## config.mk

```make
export PLATFORM = ihp-sg13g2
export DESIGN_NAME = cpu_mu0_waitreq_flat
export DESIGN_NICKNAME = d
export VERILOG_FILES = /design/src/rtl/cpu_mu0_waitreq_if.sv /design/src/rtl/cpu_mu0_waitreq.sv /design/src/flat_wrapper.sv
export SDC_FILE = /design/constraint.sdc
export NUM_CORES = 1
export LEC_CHECK = 0
export BUFFER_PORTS_ARGS = -buffer_cell sg13g2_buf_2
export CELL_PAD_IN_SITES_DETAIL_PLACEMENT = 1
export CELL_PAD_IN_SITES_GLOBAL_PLACEMENT = 1
export CORE_MARGIN = 35
export CORE_UTILIZATION = 50
export DETAILED_ROUTE_END_ITERATION = 6
export PLACE_DENSITY = 0.91
export SYNTH_ARGS = -nofsm -noshare
export SYNTH_HDL_FRONTEND = slang
export SYNTH_SLANG_ARGS = --single-unit
```

## constraint.sdc

```tcl
create_clock -name clk -period 5.8 [get_ports clk]
set_input_delay 1.16 -clock clk [delete_from_list [all_inputs] [get_ports clk]]
set_output_delay 1.16 -clock clk [all_outputs]
set_load 0.02 [all_outputs]
```

## src/rtl/cpu_mu0_waitreq_if.sv

```systemverilog
// ============================================================================
// Module   : cpu_mu0_waitreq_if
// Brief    : Unified instruction/data memory bus with waitrequest stall
// Revision : 1.0 - initial release
// ============================================================================
`default_nettype none

interface cpu_mu0_waitreq_if #(
    parameter int DATA_W = 16,
    parameter int ADDR_W = 12
);
    logic [ADDR_W-1:0] address;
    logic              write;
    logic              read;
    logic [DATA_W-1:0] writedata;
    logic [DATA_W-1:0] readdata;
    logic              waitrequest;

    modport master (
        output address, write, read, writedata,
        input  readdata, waitrequest
    );

    modport slave (
        input  address, write, read, writedata,
        output readdata, waitrequest
    );
endinterface

`default_nettype wire

```

## src/rtl/cpu_mu0_waitreq.sv

```systemverilog
// ============================================================================
// Module   : cpu_mu0_waitreq
// Brief    : Multi-cycle MU0 accumulator CPU on a waitrequest memory bus.
//            Define CPU_MU0_OUTPORT_EN to add the out_valid/out_data port.
// Revision : 1.0 - initial release
// ============================================================================
`default_nettype none

module cpu_mu0_waitreq #(
    parameter int DATA_W = 16,
    parameter int ADDR_W = 12
) (
    input  wire logic              clk,
    input  wire logic              rst,
    cpu_mu0_waitreq_if.master      bus,
    output logic                   running
`ifdef CPU_MU0_OUTPORT_EN
    ,
    output logic                   out_valid,
    output logic [DATA_W-1:0]      out_data
`endif
);

    typedef enum logic [1:0] {
        S_FETCH  = 2'd0,
        S_EXEC   = 2'd1,
        S_HALTED = 2'd2
    } state_t;

    localparam logic [3:0] OP_LDA = 4'd0;
    localparam logic [3:0] OP_STO = 4'd1;
    localparam logic [3:0] OP_ADD = 4'd2;
    localparam logic [3:0] OP_SUB = 4'd3;
    localparam logic [3:0] OP_JMP = 4'd4;
    localparam logic [3:0] OP_JGE = 4'd5;
    localparam logic [3:0] OP_JNE = 4'd6;
    localparam logic [3:0] OP_STP = 4'd7;
    localparam logic [3:0] OP_OUT = 4'd8;

    // Power-up value (no reset yet) is an idle, halted core.
    state_t            state_q = S_HALTED;
    state_t            state_d;
    logic              running_q = 1'b0;
    logic              running_d;
    logic [ADDR_W-1:0] pc_q, pc_d;
    logic [DATA_W-1:0] acc_q, acc_d;
    logic [DATA_W-1:0] instr_q, instr_d;

    logic [3:0]        opcode;
    logic [ADDR_W-1:0] operand;
    logic [ADDR_W-1:0] pc_inc;
    logic              stall;
    logic              unused_instr_bits;

    assign opcode            = instr_q[DATA_W-1 -: 4];
    assign operand           = instr_q[ADDR_W-1:0];
    assign pc_inc            = pc_q + ADDR_W'(1);
    assign unused_instr_bits = ^instr_q;
    assign bus.writedata     = acc_q;
    assign running           = running_q;
    assign stall             = (bus.read | bus.write) & bus.waitrequest;

`ifdef CPU_MU0_OUTPORT_EN
    logic              out_valid_q, out_valid_d;
    logic [DATA_W-1:0] out_data_q, out_data_d;
    assign out_valid = out_valid_q;
    assign out_data  = out_data_q;
`endif

    // Bus requests are decoded purely from state and the latched instruction,
    // so they hold steady for the whole of a stalled access.
    always_comb begin
        bus.address = pc_q;
        bus.read    = 1'b0;
        bus.write   = 1'b0;
        case (state_q)
            S_FETCH: bus.read = 1'b1;
            S_EXEC: begin
                bus.address = operand;
                case (opcode)
                    OP_LDA, OP_ADD, OP_SUB: bus.read  = 1'b1;
                    OP_STO:                 bus.write = 1'b1;
                    default:                ;
                endcase
            end
            default: ;
        endcase
    end

    always_comb begin
        state_d   = state_q;
        running_d = running_q;
        pc_d      = pc_q;
        acc_d     = acc_q;
        instr_d   = instr_q;
`ifdef CPU_MU0_OUTPORT_EN
        out_valid_d = 1'b0;
        out_data_d  = out_data_q;
`endif
        case (state_q)
            S_FETCH: begin
                if (!stall) begin
                    instr_d = bus.readdata;
                    state_d = S_EXEC;
                end
            end
            S_EXEC: begin
                if (!stall) begin
                    state_d = S_FETCH;
                    pc_d    = pc_inc;
                    case (opcode)
                        OP_LDA: acc_d = bus.readdata;
                        OP_ADD: acc_d = acc_q + bus.readdata;
                        OP_SUB: acc_d = acc_q - bus.readdata;
                        OP_JMP: pc_d  = operand;
                        OP_JGE: if (!acc_q[DATA_W-1]) pc_d = operand;
                        OP_JNE: if (acc_q != '0)      pc_d = operand;
                        OP_STP: begin
                            pc_d      = pc_q;
                            state_d   = S_HALTED;
                            running_d = 1'b0;
                        end
`ifdef CPU_MU0_OUTPORT_EN
                        OP_OUT: begin
                            out_valid_d = 1'b1;
                            out_data_d  = acc_q;
                        end
`endif
                        default: ;
                    endcase
                end
            end
            default: ;
        endcase
    end

    always_ff @(posedge clk) begin
        if (rst) begin
            state_q   <= S_FETCH;
            running_q <= 1'b1;
            pc_q      <= '0;
            acc_q     <= '0;
            instr_q   <= '0;
`ifdef CPU_MU0_OUTPORT_EN
            out_valid_q <= 1'b0;
            out_data_q  <= '0;
`endif
        end else begin
            state_q   <= state_d;
            running_q <= running_d;
            pc_q      <= pc_d;
            acc_q     <= acc_d;
            instr_q   <= instr_d;
`ifdef CPU_MU0_OUTPORT_EN
            out_valid_q <= out_valid_d;
            out_data_q  <= out_data_d;
`endif
        end
    end

endmodule

`default_nettype wire

```

## src/flat_wrapper.sv

```systemverilog
// flat-port wrapper written by rule: the top's interface ports become plain ports
module cpu_mu0_waitreq_flat 
#(
    parameter int DATA_W = 16,
    parameter int ADDR_W = 12
)
  (clk, rst, running, bus_address, bus_write, bus_read, bus_writedata, bus_readdata, bus_waitrequest);
  cpu_mu0_waitreq_if #(.DATA_W(DATA_W), .ADDR_W(ADDR_W)) bus_i ();
  input  wire logic clk;
  input  wire logic rst;
  output logic running;
  output wire logic [$bits(bus_i.address)-1:0] bus_address;
  output wire logic [$bits(bus_i.write)-1:0] bus_write;
  output wire logic [$bits(bus_i.read)-1:0] bus_read;
  output wire logic [$bits(bus_i.writedata)-1:0] bus_writedata;
  input wire logic [$bits(bus_i.readdata)-1:0] bus_readdata;
  input wire logic [$bits(bus_i.waitrequest)-1:0] bus_waitrequest;
  assign bus_address = bus_i.address;
  assign bus_write = bus_i.write;
  assign bus_read = bus_i.read;
  assign bus_writedata = bus_i.writedata;
  assign bus_i.readdata = bus_readdata;
  assign bus_i.waitrequest = bus_waitrequest;
  cpu_mu0_waitreq #(.DATA_W(DATA_W), .ADDR_W(ADDR_W)) u_core (.clk(clk), .rst(rst), .bus(bus_i), .running(running));
endmodule
```

==> Word level (Yosys, flattened, before mapping) <==
Cells that the tools add are included.
W data, S select, Z words.
{ "classes": {"addsub": 3, "eq_ne": 10, "muxes": 13, "bitwise": 4, "reduce_logical": 11} }
{ "ops": {"columns": ["operator", "count"], "rows": [
  ["$pmux W12 S4", 1],
  ["$pmux W16 S3", 1],
  ["$mux W12", 3],
  ["$add A16 B16 Y16", 1],
  ["$eq A4 B3 Y1 const B", 4],
  ["$reduce_bool A16 Y1", 1],
  ["$sub A16 B16 Y16", 1],
  ["$add A12 B1 Y12 const B", 1],
  ["$reduce_and A3 Y1", 4],
  ["$eq A4 B2 Y1 const B", 2],
  ["$mux W2", 3],
  ["$eq A4 B1 Y1 const B", 1],
  ["$logic_not A4 Y1", 1],
  ["$ne A2 B2 Y1 const B", 2],
  ["$pmux W2 S2", 1],
  ["$mux W1", 3],
  ["$reduce_bool A3 Y1", 1],
  ["$reduce_or A3 Y1", 1],
  ["$eq A2 B1 Y1 const B", 1],
  ["$logic_not A2 Y1", 1],
  ["$not A1 Y1", 2],
  ["$pmux W1 S2", 1],
  ["$reduce_and A2 Y1", 1],
  ["$reduce_bool A2 Y1", 1],
  ["2 further kinds", 2]
]} }
{ "word_totals": {"reg_bits": 47, "input_bits": 19, "out_inout_bits": 31, "wordCells": 46} }

==> Logic depth before layout (Yosys ltp) <==
Gate-level depths: netlist of run 1.
{ "logic_depth": {"word_depth": 8, "ltp_mapped": 16, "ltp_nobuf": 12} }

==> Worst setup path before layout of run 1 <==
OpenSTA, ideal clock, no wires.
{ "synth_timing": {"path_type": "input to register", "from": "input bus_readdata[5]", "to": "register u_core.acc_q[14] (netlist: u_core.bus.writedata[14])", "setup_ns": 0.126, "arrival_ns": 2.736, "required_ns": 5.674, "path_slack_ns": 2.938, "cell_stages": 15, "cell_sequence": "buf_4 nor4_2 and3_1 buf_2 nor2_1 a221oi_1 a21oi_1 nor3_2 a21o_2 a21o_2 buf_8 a21oi_2 a221oi_1 a21o_1 a21oi_1"} }
{ "synth_via": {"elab_chain_len": 2} }
{ "synth_lines": {"columns": ["item", "line", "rtl"], "rows": [
  ["from (decl)", "flat_wrapper.sv:16", "input wire logic [$bits(bus_i.readdata)-1:0] bus_readdata;"],
  ["$sub A16 B16 Y16 / $add A16 B16 Y16 (equally long branches)", "cpu_mu0_waitreq.sv:114, cpu_mu0_waitreq.sv:113", null],
  ["$pmux W16 S3 *", "cpu_mu0_waitreq.sv:111", "case (opcode)"],
  ["to (signal assigned)", "cpu_mu0_waitreq.sv:142", "acc_q <= '0;"],
  ["to (signal assigned)", "cpu_mu0_waitreq.sv:152", "acc_q <= acc_d;"],
  ["to (decl)", "cpu_mu0_waitreq.sv:46", "logic [DATA_W-1:0] acc_q, acc_d;"]
]} }
Every way passes the cells marked *; elsewhere a longest branch is shown, timed or not.
A chain may end at the register's enable or synchronous reset.

==> Final worst setup path of run 1 <==
{ "layout_timing": {"from": "input bus_readdata[0]", "to": "register u_core.acc_q[10] (netlist: u_core.bus.writedata[10])"} }
The elaborated chain is that of the path after synthesis.

==> impl_metrics.tcl, run 1 <==
set metrics [dict create \
    arrival_ps 3210 \
    die_area_um2 38100 \
    clk_pin_slew_ps 50 \
    grt_pass1_vias 4636 \
    placed_area_um2 8480 \
    fillCellCount 1169 \
    clk_latency_ps 230 \
    dp_slack_ps 2520 \
    status "complete, no violations" \
    postRouteWirelength_um 19600 \
    firstDrtPassIters 4 \
    synth.distinct_cells 34 \
    max_cap_violations 0 \
    path_max_fanout 8 \
    die_h_um 195 \
    cts_hold_buf 0 \
    overflow 0 \
    worst_clock_skew_ps 6.52 \
    fmaxAchievable_mhz 323 \
    worst_setup_path_end_kind "register" \
    antenna_found_initial 0 \
    critPathLaunchType "primary input" \
    power.leakage_nw 351 \
    n_tap_cell 0 \
    start_util_pct 52.0 \
    final_nets 742 \
    ctsRootBufferMaster "buf_4" \
    area_growth_pct 9.81 \
    fin_crit_sh_pct 53.4 \
    drv_slew 0 \
    io_pins 50 \
    dpl.hpwl_um 16100 \
    cts_buffers 9 \
    cts_buffer_depth 2 \
    antenna_left 0 \
    cts_resized 0 \
    ys_ff_latch 47 \
    regToRegStartpoint "u_core.instr_q[14]" \
    first_iter_violations 280 \
    ys_seq_area_share_pct 29.4 \
    io_buffers 49 \
    netlist_area_um2 7850 \
    fin_crit_ps 3100 \
    rsz0062_at_grt "no" \
    setup_ws_ps 2700 \
    avgRoutedWirePerCell_um 27.2 \
    num_antenna_cells 0 \
    vdd_drop_max_v 0.00165 \
    setup_tns_ps 0 \
    slew_headroom_pct 80.1 \
    design_area_um2 8610 \
    fp.coreArea_um2 15100 \
    hold_viol 0 \
    layout-drive-gt1-share_pct 9.70 \
    hold_path_class "reg2reg" \
    crit_start "bus_readdata[0]" \
    drc 0 \
    crit_required_ps 5910 \
    synthCells 624 \
    post-cts-setup-buffer-count 0 \
    worstMarginPinSlew_ps 499 \
    cts.sinks 47 \
    rows 32 \
    gp_congestion 0.496 \
    yosysWarnings 1 \
    track_usage_pct 6.64 \
    grt_first_pass_wirelength_um 30500 \
    die_w_um 195 \
    setup-violations-final 0 \
    cts-htree-levels 3 \
    vias 4626 \
    hp-start "u_core.running" \
    power_density_nw_per_um2 85.7 \
    crit_type "in2reg" \
    syn-mean-instance-area_um2 12.6 \
    grt_start_max_net_pins 9 \
    post_drt_via_cell_ratio 6.41 \
    drv_fanout 0 \
    cts_tree "done" \
]
## power breakdown
part | internal (mW) | switching (mW)
clock | 0.0577 | 0.0724
sequential | 0.453 | 0.0101
combinational | 0.0536 | 0.0917
## per-layer routing
layer	global-route usage (%)	wire, um	vias to the layer above	part of all wire [%]
Metal2	17.8	10800	2121	55
Metal1	-	-	2347	-
Metal5	0	0	-	0
Metal3	9.53	7820	158	40
Metal4	0.146	1050	0	5.3
## metrics by stage
stage               hold slack, ps  power [mW]  util, %  std cells
finish                         311       0.738     57.1        722
global placement               299       0.604     56.2        712
floorplan                      285       0.571        -        670
detailed placement             302       0.612     56.2        712
global route                   328       0.769     57.1        722
CTS                            315       0.742     57.1        722
## flip-flops by register name, summed over array words and instances (netlist names)
register	cells
u_core.bus.writedata	16
u_core.instr_q	16
u_core.pc_q	12
u_core.running	1
u_core.state_q	2
## cells in the final DEF (no fill, tap or decap), types with 23 or more instances in the layout
cell	Yosys	final
buf_2	4	49
mux2_1	23	23
a21oi_1	54	54
inv_1	30	31
tiehi	1	47
nand2_1	75	75
dfrbpq_1	47	47
buf_1	48	52
nor2_1	55	55
a22oi_1	29	29
o21ai_1	72	72
## worst paths after layout
path                                                  to  slack, ps  cells past startpoint
worst max-delay path            u_core.bus.writedata[10]       2700                     13
worst min-delay path                      u_core.running        310                      1
worst max register to register  u_core.bus.writedata[10]       3290                     13
worst min register to register            u_core.running        310                      1
## critical path, cell delays in order
cell and delay (ps):
buf_2 100, nor3_2 220, a22oi_1 160, mux2_1 160, a221oi_1 300, a21oi_2 150
or2_1 150, o21ai_1 130, a21oi_2 130, a221oi_1 150, nand4_1 190, a21oi_1 110
nand3b_1 90
## layout make-up
cell class	count	area [um^2]	share of cell area [%]
flip-flops and latches	47	2300	26.7
inverters	30	163	1.90
clock inverters	1	5.44	0.0632
tie cells	47	341	3.96
multi-input cells	487	4850	56.3
repair buffers	101	822	9.54
clock buffers	9	131	1.52
## cells by family after synthesis
kind of cell / count (synthesis) / share of synthesized area, %
other: 1 / 0.0925
XOR/XNOR: 24 / 4.44
AND/OR/NAND/NOR: 251 / 27.5
flip-flops: 47 / 29.4
buffers and inverters: 89 / 8.74
AO/OA/AOI/OAI: 189 / 24.5
multiplexers: 23 / 5.32
## Yosys cell counts (all sizes together)
| cell type | number | area [um^2] |
|---|---|---|
| o21ai | 72 | 653 |
| dfrbpq | 47 | 2300 |
| buf | 59 | 523 |
| nor2b | 10 | 90.7 |
| inv | 30 | 163 |
| and2 | 13 | 118 |
| and3 | 2 | 25.4 |
| a21o | 17 | 220 |
| mux2 | 23 | 417 |
| nand2b | 21 | 191 |
| xor2 | 5 | 72.6 |
| a22oi | 29 | 315 |
| or2 | 7 | 63.5 |
| or3 | 4 | 50.8 |
| nor3 | 24 | 232 |
| nand4 | 6 | 65.3 |
| nand3 | 16 | 145 |
| nand2 | 75 | 544 |
| or4 | 2 | 29.0 |
| xnor2 | 19 | 276 |
| nor2 | 56 | 410 |
| a21oi | 59 | 562 |
| nand3b | 5 | 63.5 |
| a221oi | 12 | 174 |
| nor4 | 10 | 131 |
| tiehi | 1 | 7.26 |
(Power assumes the default switching activity.)
==> run 2, diff against run 1 <==
--- a/config.mk
+++ b/config.mk
@@ -9,9 +9,9 @@
 export CELL_PAD_IN_SITES_DETAIL_PLACEMENT = 1
 export CELL_PAD_IN_SITES_GLOBAL_PLACEMENT = 1
 export CORE_MARGIN = 35
-export CORE_UTILIZATION = 50
+export CORE_UTILIZATION = 47
 export DETAILED_ROUTE_END_ITERATION = 6
-export PLACE_DENSITY = 0.91
+export PLACE_DENSITY = 0.86
 export SYNTH_ARGS = -nofsm -noshare
 export SYNTH_HDL_FRONTEND = slang
 export SYNTH_SLANG_ARGS = --single-unit
==> constraint.sdc (replaced) <==
create_clock -name clk -period 3.2 [get_ports clk]
set_input_delay 0.64 -clock clk [delete_from_list [all_inputs] [get_ports clk]]
set_output_delay 0.64 -clock clk [all_outputs]
set_load 0.02 [all_outputs]
==> run 2 against run 1 <==
Via count fell by 0.63%; sequential power up 81%; non-clock buffer count grew 1; register-to-register slack lost 2400 ps; cell count rose by 0.14%; critical path type unchanged; largest power group unchanged; highest routed layer unchanged.
==> impl_metrics.tcl, run 2 (synthesized netlist as in run 1, its figures left out) <==
set metrics [dict create \
    cts_buffer_depth 2 \
    firstDrtPassIters 4 \
    setup_tns_ps 0 \
    clk_pin_slew_ps 50 \
    worst_path_max_delay_cell "nor4_1" \
    worstPathCellList "buf_2 -> buf_1 -> nor4_1 -> nor2_1 -> o21ai_1 -> a21o_1 -> a21o_1 -> a21o_1 -> a21o_2 -> a21o_2 -> a21oi_2 -> a221oi_1 -> nand3b_1 -> a21oi_1" \
    critPathLaunchType "primary input" \
    crit_family "compound AO/OA/AOI/OAI gates" \
    max_cap_violations 0 \
    fp.coreArea_um2 16100 \
    cpPeakStageDelay_ps 370 \
    status "complete, no violations" \
    worstMarginPinSlew_ps 394 \
    fin_crit_sh_pct 77.7 \
    postRouteWirelength_um 19600 \
    path_max_fanout 8 \
    final_common_cell "nand2_1" \
    worst_setup_path_end_kind "register" \
    hp-start "u_core.running" \
    worst_clock_skew_ps 10.5 \
    cts.sinks 47 \
    design_area_um2 8620 \
    die_w_um 199 \
    metal3_length_um 8250 \
    n_tap_cell 0 \
    grt_pass1_vias 4727 \
    finalNonFillerCells 723 \
    cts_buffers 9 \
    finalPower_mw 1.35 \
    drc 0 \
    layout_common_cells "75 x nand2_1, 72 x o21ai_1, 55 x nor2_1" \
    rows 33 \
    final_nets 743 \
    dp_slack_ps 522 \
    first_iter_violations 253 \
    crit_top_cell "a21o_1" \
    grt_first_pass_wirelength_um 31100 \
    post-cts-setup-buffer-count 0 \
    cts_tree "done" \
    utilization_pct 53.5 \
    cts_resized 0 \
    overflow 0 \
    track_usage_pct 6.59 \
    fin_crit_ps 2490 \
    antenna_left 0 \
    crit_start "bus_readdata[2]" \
    setup_ws_ps 713 \
    dp.cells 713 \
    power_density_nw_per_um2 156 \
    rsz0062_at_grt "no" \
    vias 4597 \
    num_antenna_cells 0 \
    io_pins 50 \
    slew_headroom_pct 84.3 \
    crit_required_ps 3300 \
    drv_slew 0 \
    drv_fanout 0 \
    post_drt_via_cell_ratio 6.36 \
    start_util_pct 48.7 \
    antenna_found_initial 0 \
    setup-violations-final 0 \
    cp_num_buf_inv 2 \
    die_area_um2 39700 \
    arrival_ps 2590 \
    io_buffers 49 \
    placed_area_um2 8490 \
    fmaxAchievable_mhz 402 \
    cts-htree-levels 3 \
    whs_ps 316 \
    avgRoutedWirePerCell_um 27.1 \
    regToRegStartpoint "u_core.instr_q[13]" \
    layout-drive-gt1-share_pct 9.68 \
    crit_type "in2reg" \
    dpl.hpwl_um 15900 \
    hold_path_class "reg2reg" \
    metal4_wirelength_um 861 \
    area_growth_pct 9.90 \
    cts_hold_buf 0 \
    vdd_drop_max_v 0.00379 \
    ctsRootBufferMaster "buf_4" \
    hold_viol 0 \
    power.leakage_nw 410 \
    gp_congestion 0.502 \
    die_h_um 199 \
    clk_latency_ps 230 \
    grt_start_max_net_pins 9 \
    wirelength_metal2_um 10500 \
]
## run 2: final cells by class
| cell class | count | area [um^2] |
|---|---|---|
| sequential | 47 | 2300 |
| inverter | 30 | 163 |
| clock buffer | 9 | 131 |
| clock inverter | 1 | 5.44 |
| timing repair buffer | 102 | 829 |
| tie | 47 | 341 |
| multi-input combinational | 487 | 4850 |
| fill | 1280 | 7480 |
## run 2: final timing paths
| path | depth (start not counted) | slack, ps | endpoint |
|---|---|---|---|
| setup / recovery | 14 | 710 | u_core.bus.writedata[14] |
| hold / removal | 1 | 320 | u_core.running |
| setup reg to reg | 13 | 890 | u_core.bus.writedata[14] |
| hold reg to reg | 1 | 320 | u_core.running |
## run 2: report_power, final
part / switching, mW / internal [mW]
Sequential: 0.0182 / 0.820
Combinational: 0.165 / 0.0974
Clock: 0.140 / 0.105
Total: 0.323 / 1.02
## run 2: routing by layer
layer	share of wire [%]	track usage (%)	vias to the layer above
Metal2	54	16.9	2121
Metal4	4.4	0.133	0
Metal3	42	10.1	128
Metal1	-	-	2348
Metal5	0	0	-
